<file path="src/rtl/fifo_ctrl_pkg.sv">
// Shared types and constants for the store-then-forward FIFO sequencer.
package fifo_ctrl_pkg;

    localparam int unsigned DEPTH_DEFAULT = 128;
    localparam int unsigned BYTE_W        = 8;
    localparam int unsigned STATUS_W      = 3;

    // Sticky status bit positions
    localparam int unsigned STAT_BAD_LEN  = 0;
    localparam int unsigned STAT_FLAG_MIS = 1;
    localparam int unsigned STAT_TIMEOUT  = 2;

    typedef enum logic [2:0] {
        IDLE,
        CFG,
        WR_HI,
        WR_LO,
        CHK_FULL,
        DRAIN_HI,
        DRAIN_LO,
        CHK_RC
    } state_e;

endpackage

</file>
<file path="src/rtl/fifo_seq_ctrl.sv">
// Per-packet sequencer: programs the byte FIFO length, fills it from an
// upstream valid/ready source, then drains it to a downstream sink, while
// producing the FIFO's edge-sensitive strobes and cross-checking its flags.
module fifo_seq_ctrl
    import fifo_ctrl_pkg::*;
#(
    parameter int unsigned DEPTH         = DEPTH_DEFAULT,
    parameter int unsigned STALL_TIMEOUT = 0
) (
    input  logic                clk,
    input  logic                reset_n,
    input  logic                start,
    input  logic [BYTE_W-1:0]   start_len,
    input  logic                abort,
    input  logic                wr_valid,
    input  logic [BYTE_W-1:0]   wr_data,
    output logic                wr_ready,
    output logic                rd_valid,
    output logic [BYTE_W-1:0]   rd_data,
    input  logic                rd_ready,
    output logic                fifo_length_input_en,
    output logic [BYTE_W-1:0]   fifo_length_in,
    output logic                fifo_input_en,
    output logic [BYTE_W-1:0]   fifo_data_in,
    output logic                fifo_output_en,
    input  logic [BYTE_W-1:0]   fifo_data_out,
    input  logic                fifo_full,
    input  logic                fifo_read_complete,
    output logic                busy,
    output logic                done,
    output logic                err,
    output logic [STATUS_W-1:0] status
);

    // Stall counter keeps at least one bit so a disabled watchdog still elaborates
    localparam int unsigned STALL_W = (STALL_TIMEOUT > 0) ? $clog2(STALL_TIMEOUT + 1) : 1;

    state_e              state, state_nxt;
    logic [BYTE_W-1:0]   len, len_nxt;
    logic [BYTE_W-1:0]   byte_cnt, byte_cnt_nxt;
    logic [STALL_W-1:0]  stall_cnt, stall_cnt_nxt;
    logic [STATUS_W-1:0] status_nxt;
    logic                done_nxt;
    logic                err_nxt;
    logic                len_ok;
    logic                last_byte;
    logic                stall_expired;

    assign len_ok        = (start_len != '0) && (32'(start_len) <= DEPTH);
    assign last_byte     = (byte_cnt + 8'd1) == len;
    assign stall_expired = (STALL_TIMEOUT != 0) && ((32'(stall_cnt) + 32'd1) >= STALL_TIMEOUT);

    // Handshake passthroughs follow the current phase with no extra latency
    assign wr_ready      = (state == WR_HI);
    assign fifo_input_en = (state == WR_HI) && wr_valid;
    assign fifo_data_in  = wr_data;
    assign rd_valid      = (state == DRAIN_HI);
    assign rd_data       = fifo_data_out;

    // Next-state, counter and status decisions; abort overrides every transition
    always_comb begin
        state_nxt     = state;
        len_nxt       = len;
        byte_cnt_nxt  = byte_cnt;
        stall_cnt_nxt = '0;
        status_nxt    = status;
        done_nxt      = 1'b0;
        err_nxt       = 1'b0;

        if ((state != IDLE) && abort) begin
            state_nxt                = IDLE;
            err_nxt                  = 1'b1;
            status_nxt[STAT_TIMEOUT] = 1'b1;
        end else begin
            case (state)
                IDLE: begin
                    if (start) begin
                        if (len_ok) begin
                            len_nxt    = start_len;
                            status_nxt = '0;
                            state_nxt  = CFG;
                        end else begin
                            err_nxt                  = 1'b1;
                            status_nxt[STAT_BAD_LEN] = 1'b1;
                        end
                    end
                end
                CFG: begin
                    byte_cnt_nxt = '0;
                    state_nxt    = WR_HI;
                end
                WR_HI: begin
                    if (wr_valid) begin
                        state_nxt = WR_LO;
                    end
                end
                WR_LO: begin
                    byte_cnt_nxt = byte_cnt + 8'd1;
                    state_nxt    = last_byte ? CHK_FULL : WR_HI;
                end
                CHK_FULL: begin
                    if (!fifo_full) begin
                        err_nxt                   = 1'b1;
                        status_nxt[STAT_FLAG_MIS] = 1'b1;
                    end
                    byte_cnt_nxt = '0;
                    state_nxt    = DRAIN_HI;
                end
                DRAIN_HI: begin
                    if (rd_ready) begin
                        state_nxt = DRAIN_LO;
                    end else if (stall_expired) begin
                        state_nxt                = IDLE;
                        err_nxt                  = 1'b1;
                        status_nxt[STAT_TIMEOUT] = 1'b1;
                    end else begin
                        stall_cnt_nxt = (stall_cnt == '1) ? stall_cnt : stall_cnt + STALL_W'(1);
                    end
                end
                DRAIN_LO: begin
                    byte_cnt_nxt = byte_cnt + 8'd1;
                    state_nxt    = last_byte ? CHK_RC : DRAIN_HI;
                end
                CHK_RC: begin
                    if (!fifo_read_complete) begin
                        err_nxt                   = 1'b1;
                        status_nxt[STAT_FLAG_MIS] = 1'b1;
                    end
                    done_nxt  = 1'b1;
                    state_nxt = IDLE;
                end
                default: begin
                    state_nxt = IDLE;
                end
            endcase
        end
    end

    // State, counters and registered outputs; strobes decode the upcoming state
    always_ff @(posedge clk or negedge reset_n) begin
        if (!reset_n) begin
            state                <= IDLE;
            len                  <= '0;
            byte_cnt             <= '0;
            stall_cnt            <= '0;
            fifo_length_input_en <= 1'b0;
            fifo_length_in       <= '0;
            fifo_output_en       <= 1'b0;
            busy                 <= 1'b0;
            done                 <= 1'b0;
            err                  <= 1'b0;
            status               <= '0;
        end else begin
            state                <= state_nxt;
            len                  <= len_nxt;
            byte_cnt             <= byte_cnt_nxt;
            stall_cnt            <= stall_cnt_nxt;
            fifo_length_input_en <= (state_nxt == CFG);
            fifo_length_in       <= len_nxt;
            fifo_output_en       <= (state_nxt == DRAIN_HI);
            busy                 <= (state_nxt != IDLE);
            done                 <= done_nxt;
            err                  <= err_nxt;
            status               <= status_nxt;
        end
    end

endmodule
</file>
<file path="config.mk">
export PLATFORM = asap7
export DESIGN_NAME = fifo_seq_ctrl
export DESIGN_NICKNAME = d
export VERILOG_FILES = /design/src/rtl/fifo_ctrl_pkg.sv /design/src/rtl/fifo_seq_ctrl.sv
export SDC_FILE = /design/constraint.sdc
export NUM_CORES = 1
export LEC_CHECK = 0
export ABC_AREA = 1
export CAP_MARGIN = 20
export CORE_ASPECT_RATIO = 1.1
export CORE_MARGIN = 2
export CORE_UTILIZATION = 45
export CORNER = BC
export DETAILED_ROUTE_END_ITERATION = 8
export DONT_BUFFER_PORTS = 1
export PLACE_DENSITY = 0.58
export SYNTH_ARGS = -nofsm -noshare
export SYNTH_HDL_FRONTEND = slang
export SYNTH_SLANG_ARGS = --single-unit
</file>
<file path="constraint.sdc">
# times in ps, capacitances in fF
create_clock -name clk -period 462 [get_ports clk]
set_clock_uncertainty 10 [all_clocks]
set_input_delay 46.2 -clock clk [delete_from_list [all_inputs] [get_ports clk]]
set_output_delay 46.2 -clock clk [all_outputs]
set_load 1 [all_outputs]
</file>
* Word level (Yosys, flattened, before mapping)
Cells that the tools add are included.
** Word-level totals
- Register bits after elaboration :: 27
- Bits of input ports :: 32
- Logic and storage cells :: 71
** Cells by class
- Add/sub/neg operators :: 1
- $lt $le $gt $ge :: 1
- Equality and inequality tests :: 14
- Muxes and demuxes :: 24
- Bitwise gates (word level) :: 1
- Reduce and logical (&&, ||, !) cells :: 19
** Operators by type and width (number)
- 3-bit one-hot mux with 8 select lines :: 1
- 3-bit 2-to-1 mux :: 7
- 8-bit one-hot mux with 2 select lines :: 1
- 3-bit == test, second input constant :: 5
- 1-bit 2-to-1 mux :: 11
- 3-bit nonzero test :: 3
- 8-bit by 1-bit adder with 8-bit output, second input constant :: 1
- 8-bit == test :: 1
- 8-bit <= comparator, second input constant :: 1
- 2-bit != test, second input constant :: 4
- 2-bit nonzero test :: 4
- 8-bit nonzero test :: 1
- 3-bit by 1-bit == test with 1-bit output, second input constant :: 2
- 3-bit by 2-bit == test with 1-bit output, second input constant :: 2
- 1-bit one-hot mux with 3 select lines :: 2
- 3-bit AND reduction :: 2
- 6-bit AND reduction :: 1
- 2-bit 2-to-1 mux :: 2
- 4-bit AND reduction :: 1
- 2-bit OR reduction :: 2
- 1-bit logical AND :: 3
- 3-bit zero test :: 1
- 2-bit AND reduction :: 1
- 1-bit NOT :: 1

* Longest topological paths before layout
Gate-level depths: netlist of run 1.
- Word-level depth :: 7
- Gate-level depth with buffers :: 12
- Mapped depth without buffers :: 12

* Worst setup path before layout of run 1
No wires, ideal clock.
- Path type :: reg2reg
- Start :: register byte_cnt[0]
- End :: register fifo_output_en
- Setup time :: 14.7 ps
- Arrival time :: 213.8 ps
- Setup slack :: 223.4 ps
- Stages on the path, launching flop included :: 12
- Path buffers :: 0
- Clock period less this slack :: 238.6 ps
- Cells stage by stage :: DFFASRHQNx1 -> NOR2x2 -> NAND2x2 -> OAI21x1 -> INVx2 -> NOR3x1 -> OAI21x1 -> NOR2x1 -> NAND2x1 -> NOR2x1 -> OR2x2 -> NOR2x2
** Between the ends
- Longest elaborated chain between the ends :: 6
- Elaborated cells on any way between the ends :: 7
- Classes of those cells :: 1 x add/sub; 2 x eq/ne; 4 x mux
** Ends and longest elaborated chain
- start: declaration :: line fifo_seq_ctrl.sv:40 : logic [BYTE_W-1:0] byte_cnt, byte_cnt_nxt;
- start signal: assignment :: line fifo_seq_ctrl.sv:156 : byte_cnt <= byte_cnt_nxt;
- 8-bit by 1-bit adder with 8-bit output * :: line fifo_seq_ctrl.sv:50 : assign last_byte = (byte_cnt + 8'd1) == len;
- 8-bit == test * :: line fifo_seq_ctrl.sv:50
- 2-bit 2-to-1 mux or 3-bit 2-to-1 mux (tied branches) :: line fifo_seq_ctrl.sv:122, fifo_seq_ctrl.sv:99
- 3-bit one-hot mux with 8 select lines * :: line fifo_seq_ctrl.sv:75 : case (state)
- 3-bit 2-to-1 mux * :: line fifo_seq_ctrl.sv:70 : if ((state != IDLE) && abort) begin
- 3-bit == test * :: line fifo_seq_ctrl.sv:160 : fifo_output_en <= (state_nxt == DRAIN_HI);
- end signal: assignment :: line fifo_seq_ctrl.sv:160
- end: declaration :: line fifo_seq_ctrl.sv:25 : output logic fifo_output_en,
Mark *: on every way between the ends. The rest lies on a longest branch, timed or not.
A chain may end at the register's enable or synchronous reset.

* Worst setup path after layout of run 1
Ends and elaborated chain as after synthesis.

==> results.py, run 1 <==
metrics = {
    "power": {
        "power.total_mw": 0.377,
        "power_switching_mw": 0.165,
        "p_int_mw": 0.212,
        "vdd_drop_max_mv": 1.82,
        "p_clk_share_pct": 10.5,
        "leakagePower_nw": 14.5,
        "sw_frac_of_total_pct": 43.7,
        "comb_power_share_pct": 53.2,
        "p_per_area_mw_per_mm2": 12300,
        "seqPwrFrac_pct": 36.2,
    },
    "timing": {
        "tns_ps": 0,
        "min_period_ps": 255,
        "relSlewSlack_pct": 72.2,
        "setup_viol": 0,
        "worst_pin_slew_ps": 88.8,
        "post-route-period-util_pct": 55.2,
        "max_freq_ghz": 3.92,
        "slew_violations": 0,
        "hold_slack_ps": 3.17,
        "hold_viol": 0,
        "rsz0062_at_grt": "false",
    },
    "worst_hold_path": {
        "min_to": "byte_cnt[4]",
        "hold_depth": 2,
        "hp-class": "primary input to flip-flop",
        "min_from": "abort",
    },
    "placed_design": {
        "port_buffers": 0,
        "dp.cells": 289,
        "place_hpwl_um": 421,
        "place.gp.congestion": 0.563,
    },
    "finish": {
        "multi_input_area_um2": 14.5,
        "final_nets": 273,
        "seqCellArea_um2": 10.2,
        "syn2layout_area_growth_pct": 7.05,
        "fillers": 333,
        "layoutNonFillerInstCount": 300,
        "final_layout_size_suffix_gt1_share_pct": 20.8,
        "fin_util_pct": 50.3,
        "antennaDiodeCount": 0,
    },
    "floorplanning": {
        "core_um2": 60.8,
        "die_h_um": 12.4,
        "initial_core_util_pct": 47.0,
        "rows": 30,
        "pin_count": 67,
        "dieArea_um2": 143,
        "die_x_um": 11.6,
    },
    "run": {
        "maxCapViolations": 0,
    },
    "cts": {
        "root_buffer": "BUFx2",
        "clk_latency_ps": 39,
        "cts_tree": "done",
        "cts_max_level": 1,
        "cts_buffer_depth": 2,
        "cts-buffers-inserted": 3,
        "cts_setup_buffers": 0,
        "clock_sinks": 27,
        "path_clk_slew_ps": 36,
    },
    "routing": {
        "wl_per_cell_um": 1.72,
        "drtAntennaViolNets": 0,
        "drtIter0Drc": 33,
        "viasPerCell": 5.83,
        "num_vias": 1750,
        "wl_m2_um": 191,
        "finalWirelength_um": 515,
        "m4_length_um": 64,
        "drc": 0,
        "m3_length_um": 231,
        "drtPass1Iterations": 3,
    },
    "global_routing": {
        "grt_pass1_vias": 1515,
        "grt_usage_pct": 4.26,
        "grt_pass1_wl_um": 771,
        "grt_overflow_total": 0,
        "grt_max_degree": 28,
    },
    "worst_setup_path": {
        "regToRegEndpoint": "fifo_output_en",
        "ff2ff_setup_slack_ps": 207,
        "critPathLaunchType": "flip-flop",
        "end_kind": "flip-flop",
        "crit_fanout": 5,
        "cp_data_arrival_time_ps": 272,
        "cp.required_ps": 479,
        "critical_path_class": "flip-flop to flip-flop",
        "reg2reg_depth": 11,
        "r2r-start": "byte_cnt[0]",
    },
    "synthesis": {
        "syn_area_per_cell_um2": 0.126,
        "yosys_warnings": 1,
        "synth_cell_type_count": 31,
        "synth_area_um2": 28.6,
        "ys_seq_area_share_pct": 35.8,
        "synth-seq-cells": 27,
        "syn_inst": 226,
    },
    "outcome": {
        "status": "finished, final reports clean",
    },
}
==> synthesized netlist by cell type, drive strengths merged <==
library cell  count  share of area (%)
OA21              4                1.4
OR4               3                1.1
BUF              23                5.9
XNOR2             2                1.2
AOI211            1               0.61
AND2              8                2.5
NOR3              4                2.7
OAI21            12                4.9
OR3               1               0.31
DFFASRHQN        27                 36
AOI21             7                2.9
XOR2             10                5.7
INV              45                7.2
NAND3             2                1.1
OR2               1               0.31
AND3             16                4.9
AO22              3                1.4
NAND2            17                6.2
AO21             11                3.4
NOR2             23                8.1
TIEHI             1               0.15
AO32              3                1.2
OAI22             2                1.0
==> repair_timing <==
item / CTS / global route
hold endpoints to repair: 27 / 6
gates resized for setup: 0 / 0
setup endpoints to repair: 0 / 0
hold buffers: 1 / 6
==> critical path, cell delays in order, from the launching register on <==
cell,delay [ps]
DFFASRHQNx1,64
NOR2x2,23
NAND2x2,25
OAI21x1,19
INVx2,14
NOR3x1,11
OAI21x1,12
NOR2x1,11
NAND2x1,13
NOR2x1,13
OR2x2,20
NOR2x2,6
==> power groups by stage <==
stage | clock network, mW | registers [mW] | logic, mW
6_report | 0.0397 | 0.137 | 0.201
4_1_cts | 0.0410 | 0.137 | 0.202
3_3_place_gp | 0 | 0.139 | 0.200
5_1_grt | 0.0434 | 0.139 | 0.212
2_1_floorplan | 0 | 0.133 | 0.196
3_5_place_dp | 0 | 0.140 | 0.200
==> area by class of cell <==
type | instances | area share (%)
clock buffer | 3 | 0.715
clock inverter | 1 | 0.286
inverter | 45 | 6.77
multi-input combinational | 130 | 47.5
sequential | 27 | 33.5
tap | 60 | 5.72
tie | 27 | 3.86
timing repair buffer | 7 | 1.67
==> through the flow <==
step                setup WS [ps]  area, um^2
finish                        207        30.6
global route                  193        30.6
CTS                           205        30.1
detailed placement            211        29.8
global placement              214        29.8
floorplan                     223        29.7
==> worst max-delay path by stage <==
stage,start,to,slack (ps),depth (start not counted)
6_report,byte_cnt[0],fifo_output_en,207,11
5_1_grt,byte_cnt[0],busy,193,10
4_1_cts,byte_cnt[0],fifo_output_en,205,11
3_5_place_dp,byte_cnt[0],fifo_output_en,211,11
3_3_place_gp,byte_cnt[0],fifo_output_en,214,11
2_1_floorplan,byte_cnt[0],fifo_output_en,223,11
==> placed cells by master (no fill, tap or decap), types with 5 or more instances in the layout <==
cell / n
AND2x2: 8
AND3x1: 16
AO21x1: 11
AOI21x1: 7
BUFx2: 10
DFFASRHQNx1: 27
INVx1: 39
INVx2: 5
NAND2x1: 12
NAND2x2: 5
NOR2x1: 18
NOR2x2: 5
OAI21x1: 12
TIEHIx1: 27
XOR2x2: 8
==> kinds of logic after synthesis <==
group,share of synthesized area (%)
other,0.153
DFF,35.8
xor gates and xnor gates,6.89
buffers and inverters,13.2
and+or+nand+nor,27.2
AOI/OAI and AO/OA,16.8
==> state kept, by name (all words and copies together), names as in the netlist <==
name,count
byte_cnt,8
done,1
len,8
fifo_output_en,1
status,3
err,1
state,3
fifo_length_input_en,1
busy,1
==> layer usage <==
metal  GRT usage, %  vias up  part of all wire [%]
M7                0        -                     0
M6           0.0853        0                     0
M5             1.49        4                   5.2
M4             2.88       43                    12
M3             8.16      104                    45
M2             8.36      912                    37
M1                -      687                     -
Power figures use the tool's default switching activity.
==> run 2: changes to the inputs <==
Settings changed: ABC_AREA 1 to 0, PLACE_DENSITY 0.58 to 0.6.
Clock period 462 ps to 220 ps, I/O delays scaled along.
==> run 2 against run 1 <==
The run now ends with hold timing, setup timing unresolved. Critical path depth decreased by 5. Final cell count up 6.7%. Design area rose by 6.5%. Register-to-register slack got worse by 210 ps. Non-clock buffer count up 54. Largest cell class unchanged.
==> results.py, run 2 <==
metrics = {
    "placed_design": {
        "port_buffers": 0,
        "place_hpwl_um": 468,
        "post-place-ws_ps": 0.800,
        "place.gp.congestion": 0.536,
    },
    "outcome": {
        "violations": "hold timing, setup timing",
        "status": "finished, violations left",
    },
    "synthesis": {
        "ys_top_cells_by_count": "27 x DFFASRHQNx1, 27 x INVx1, 22 x BUFx2",
        "yosys_most_used_dff": "DFFASRHQNx1",
        "ys_seq_area_share_pct": 38.5,
        "syn_area_per_cell_um2": 0.134,
        "syn_inst": 198,
        "synth_area_leaders": "DFFASRHQNx1 39%, OAI21x1 6.1%, BUFx2 6.0%",
        "synth_area_um2": 26.6,
        "synth-seq-cells": 27,
        "synth_area_leader_cell": "DFFASRHQNx1",
        "yosys_warnings": 1,
        "synth_cell_type_count": 36,
        "async_flop_share_pct": 100,
        "yosysTopAreaCellShare_pct": 38.5,
    },
    "power": {
        "p_int_mw": 0.714,
        "p_clk_share_pct": 9.2,
        "leakagePower_nw": 16.9,
        "comb_power_share_pct": 62.1,
        "vdd_drop_max_mv": 6.66,
        "sw_frac_of_total_pct": 39.3,
        "power_switching_mw": 0.462,
        "p_per_area_mw_per_mm2": 36100,
        "seqPwrFrac_pct": 28.7,
    },
    "timing": {
        "rsz0062_at_grt": "true",
        "hold_slack_ps": -0.587,
        "setup_viol": 3,
        "hold_viol": 1,
        "relSlewSlack_pct": 71.0,
        "post-route-period-util_pct": 103,
        "tns_ps": -15.2,
        "max_freq_ghz": 4.40,
        "setup_ws_ps": -7.14,
        "min_period_ps": 227,
        "worst_pin_slew_ps": 92.9,
        "slew_violations": 0,
    },
    "worst_setup_path": {
        "critPathLaunchType": "flip-flop",
        "cp.required_ps": 236,
        "ff2ff_setup_slack_ps": -7,
        "critical_path_class": "flip-flop to flip-flop",
        "reg2reg_depth": 6,
        "r2r-start": "byte_cnt[3]",
        "crit_fanout": 5,
        "regToRegEndpoint": "fifo_output_en",
        "end_kind": "flip-flop",
        "cp_data_arrival_time_ps": 244,
    },
    "finish": {
        "fillers": 305,
        "final_layout_size_suffix_gt1_share_pct": 38.9,
        "mostFrequentLayoutCells": "36 x BUFx2, 28 x BUFx3, 27 x INVx1, 27 x DFFASRHQNx1, 27 x TIEHIx1",
        "antennaDiodeCount": 0,
        "fin_util_pct": 57.5,
        "syn2layout_area_growth_pct": 22.6,
        "reg.largest.list": "byte_cnt (8), len (8)",
        "final_nets": 295,
        "final_common_cell": "BUFx2",
    },
    "floorplanning": {
        "die_x_um": 11.3,
        "pin_count": 67,
        "dieArea_um2": 137,
        "core_um2": 56.7,
        "initial_core_util_pct": 46.9,
        "rows": 29,
        "die_h_um": 12.1,
    },
    "routing": {
        "finalWirelength_um": 600,
        "wl_per_cell_um": 1.88,
        "drtAntennaViolNets": 0,
        "num_vias": 1943,
        "drc": 0,
        "drtIter0Drc": 44,
        "viasPerCell": 6.07,
        "drtPass1Iterations": 2,
    },
    "global_routing": {
        "grt_max_degree": 28,
        "grt_overflow_total": 0,
        "grt_usage_pct": 5.35,
        "grt_pass1_wl_um": 942,
        "grt_pass1_vias": 1894,
    },
    "worst_hold_path": {
        "hp-class": "primary input to async pin",
    },
    "cts": {
        "cts-buffers-inserted": 3,
        "path_clk_slew_ps": 37,
        "clk_latency_ps": 40,
        "clock_sinks": 27,
        "cts_tree": "done",
        "cts_buffer_depth": 2,
        "root_buffer": "BUFx2",
        "cts_max_level": 1,
        "ctsResizeCount": 0,
    },
    "run": {
        "maxCapViolations": 0,
    },
}
[run 2: cell count changes after synthesis, moves of 4 or more]
| cell | change |
|---|---|
| OR3x1 | +11 |
| XOR2x2 | -5 |
| INVx2 | -5 |
| NOR2x2 | -5 |
| INVx1 | -12 |
| NAND2x1 | -8 |
| AOI21x1 | -5 |
| XNOR2x2 | +8 |
| NOR2x1 | -6 |
| AND3x1 | -12 |
| OA21x2 | +4 |
| NAND2x2 | -5 |
[run 2: worst max-delay path, cell delays in order (launching register included)]
cell and delay, ps:
DFFASRHQNx1 52, OR4x2 41, OR3x2 28, AOI22x1 12
AND5x2 29, AO21x2 19, AND3x2 20
[run 2: per-stage QoR]
stage / total power, mW / std cells / instance area [um^2]
after detailed placement: 1.02 / 281 / 29.5
after CTS: 1.18 / 320 / 32.6
after floorplan: 0.897 / 224 / 27.7
after global routing: 1.22 / 320 / 32.6
after global placement: 1.01 / 281 / 29.5
final: 1.18 / 320 / 32.6
[run 2: repair_timing]
action,in CTS,in global routing
setup buffers,2,0
pin swaps,3,1
hold endpoints to repair,51,0
setup endpoints to repair,3,4
hold buffers,33,0
[run 2: how the worst max path moves through the flow]
stage,startpoint,endpoint,cells after the start
floorplan,byte_cnt[4],fifo_output_en,7
global placement,byte_cnt[3],fifo_output_en,6
detailed placement,byte_cnt[3],fifo_output_en,7
CTS,byte_cnt[0],fifo_output_en,6
global route,byte_cnt[3],fifo_output_en,6
finish,byte_cnt[3],fifo_output_en,6
[run 2: kinds of logic after synthesis]
logic type / after synthesis / share of synthesized area, %
compound gates: 48 / 20.6
xor+xnor: 12 / 7.24
buf+inv: 54 / 12.5
other cells: 1 / 0.165
simple gates: 56 / 21.0
flops: 27 / 38.5
[run 2: final cells by class]
cell class                 count  area, um^2  share of cell area (%)
clock buffer                   4       0.452                    1.39
tap                           58        1.69                    5.19
sequential                    27        10.2                    31.4
tie                           27        1.18                    3.63
timing repair buffer          61        4.86                    14.9
multi-input combinational    116        13.0                    39.8
inverter                      27        1.18                    3.63
[run 2: power groups by stage]
| stage | Sequential (mW) | Clock (mW) | Combinational [mW] |
|---|---|---|---|
| 3_5_place_dp | 0.343 | 0 | 0.677 |
| 2_1_floorplan | 0.344 | 0 | 0.553 |
| 4_1_cts | 0.337 | 0.109 | 0.734 |
| 3_3_place_gp | 0.341 | 0 | 0.669 |
| 6_report | 0.337 | 0.108 | 0.729 |
| 5_1_grt | 0.343 | 0.114 | 0.762 |
[run 2: per-layer routing]
layer  wire, um  GRT usage [%]  vias to the layer above
M1            -              -                      741
M2          202           10.2                     1057
M3          281           10.5                       91
M4           69           2.91                       40
M5           43           2.42                       14
M6            4          0.420                        0
M7            0              0                        -
==> run 3: changes to the inputs <==
Settings changed: SKIP_CTS_REPAIR_TIMING set to 1.
==> run 3 against run 2 <==
The flow finishes with violations (setup timing). Highest routed layer unchanged. Die area stayed put. Final cell count shrank 0.94%. Sequential power barely moved. Clock power hardly changed. Combinational power is 2% lower. Design area decreased by 0.76%. Register-to-register slack hardly changed.
==> results.py, run 3 (synthesized netlist as in run 2, its figures left out) <==
metrics = {
    "worst_setup_path": {
        "ff2ff_setup_slack_ps": -7,
        "crit_start": "byte_cnt[3]",
        "cp.required_ps": 236,
        "max_stage_delay_ps": 52,
        "reg2reg_depth": 7,
        "critPathLaunchType": "flip-flop",
        "r2r-start": "byte_cnt[3]",
        "crit_chain": "BUFx3, XOR2x2, XNOR2x2, AND3x1, AND5x2, AO21x2, AND3x2",
        "crit_slowest_cell": "DFFASRHQNx1",
        "crit_buf_inv": 1,
        "crit_fanout": 3,
        "critical_path_class": "flip-flop to flip-flop",
        "regToRegEndpoint": "fifo_output_en",
        "cp-endpoint": "fifo_output_en",
        "crit_cells": 7,
        "end_kind": "flip-flop",
        "path_delay_family": "simple AND/OR/NAND/NOR gates",
        "cp_data_arrival_time_ps": 243,
    },
    "cts": {
        "cts-buffers-inserted": 3,
        "clock_sinks": 27,
        "root_buffer": "BUFx2",
        "cts_max_level": 1,
        "path_clk_slew_ps": 36,
        "cts_buffer_depth": 2,
        "clk_latency_ps": 39,
        "cts_tree": "done",
    },
    "timing": {
        "rsz0062_at_grt": "true",
        "setup_ws_ps": -7.04,
        "hold_slack_ps": 0.638,
        "max_freq_ghz": 4.40,
        "tns_ps": -15.1,
        "worst_pin_slew_ps": 85.0,
        "setup_viol": 3,
        "slew_violations": 0,
        "relSlewSlack_pct": 73.4,
        "min_period_ps": 227,
        "hold_viol": 0,
        "post-route-period-util_pct": 103,
    },
    "finish": {
        "layoutNonFillerInstCount": 317,
        "fillers": 314,
        "reg.largest.list": "byte_cnt (8), len (8)",
        "seqCellArea_um2": 10.2,
        "multi_input_area_um2": 13.0,
        "final_nets": 292,
        "mostFrequentLayoutCells": "35 x BUFx2, 27 x INVx1, 27 x DFFASRHQNx1, 27 x TIEHIx1, 26 x BUFx3",
        "final_common_cell": "BUFx2",
        "syn2layout_area_growth_pct": 21.7,
        "final_layout_size_suffix_gt1_share_pct": 38.2,
        "antennaDiodeCount": 0,
        "fin_util_pct": 57.1,
        "design_area_um2": 32.3,
    },
    "global_routing": {
        "grt_max_degree": 28,
        "grt_pass1_vias": 1733,
        "grt_overflow_total": 0,
        "grt_pass1_wl_um": 869,
        "grt_usage_pct": 4.98,
    },
    "run": {
        "maxCapViolations": 0,
    },
    "routing": {
        "drc": 0,
        "finalWirelength_um": 594,
        "viasPerCell": 6.18,
        "drtAntennaViolNets": 0,
        "m4_length_um": 72,
        "wl_per_cell_um": 1.87,
        "num_vias": 1959,
        "wl_m2_um": 193,
        "m3_length_um": 280,
        "drtPass1Iterations": 2,
        "drtIter0Drc": 31,
    },
    "placed_design": {
        "placed_cell_area_um2": 29.5,
        "post-place-ws_ps": 0.800,
        "place_hpwl_um": 468,
        "place.gp.congestion": 0.536,
        "dp.cells": 281,
        "port_buffers": 0,
    },
    "floorplanning": {
        "dieArea_um2": 137,
        "pin_count": 67,
        "core_um2": 56.7,
        "die_h_um": 12.1,
        "rows": 29,
        "initial_core_util_pct": 46.9,
        "die_x_um": 11.3,
    },
    "power": {
        "comb_power_share_pct": 61.6,
        "p_clk_share_pct": 9.3,
        "sw_frac_of_total_pct": 39.5,
        "p_per_area_mw_per_mm2": 35900,
        "seqPwrFrac_pct": 29.1,
        "vdd_drop_max_mv": 6.64,
        "power_switching_mw": 0.458,
        "leakagePower_nw": 16.6,
        "power.total_mw": 1.16,
        "p_int_mw": 0.702,
    },
    "outcome": {
        "violations": "setup timing",
        "status": "finished, violations left",
    },
    "worst_hold_path": {
        "hp-class": "primary input to flip-flop",
    },
}
## run 3: cell types whose count changed in the layout (fill, tap and decap cells not counted), sizes merged
cell,previous run,this run
BUF,65,62
## run 3: how the worst min path moves through the flow
stage	startpoint	end	slack, ps	cells after the start
6_report	start	status[0]	0.6	4
5_1_grt	start	status[0]	0.5	4
4_1_cts	reset_n	len[7]	-51	0
3_5_place_dp	reset_n	busy	-4	0
3_3_place_gp	reset_n	busy	-4	0
2_1_floorplan	reset_n	busy	-5	0
## run 3: area by class of cell
| type | instances | area share, % |
|---|---|---|
| Clock buffer | 4 | 1.40 |
| Inverter | 27 | 3.65 |
| Multi-Input combinational cell | 116 | 40.1 |
| Sequential cell | 27 | 31.7 |
| Tap cell | 58 | 5.23 |
| Tie cell | 27 | 3.65 |
| Timing Repair Buffer | 58 | 14.3 |
## run 3: tightest hold or removal path: stages
cell     delay [ps]
BUFx2            11
AND4x1           15
INVx1            10
AOI21x1           7
## run 3: power groups by stage
stage,logic (mW),clock network (mW),registers (mW)
2_1_floorplan,0.553,0,0.344
3_3_place_gp,0.669,0,0.341
3_5_place_dp,0.677,0,0.343
4_1_cts,0.679,0.109,0.337
5_1_grt,0.746,0.113,0.343
6_report,0.714,0.108,0.337
## run 3: routing by layer
metal  GRT usage, %  part of all wire [%]
M4             2.97                    12
M6            0.420                  0.67
M5             2.57                   7.1
M3             9.30                    47
M7                0                     0
M2             9.47                    32
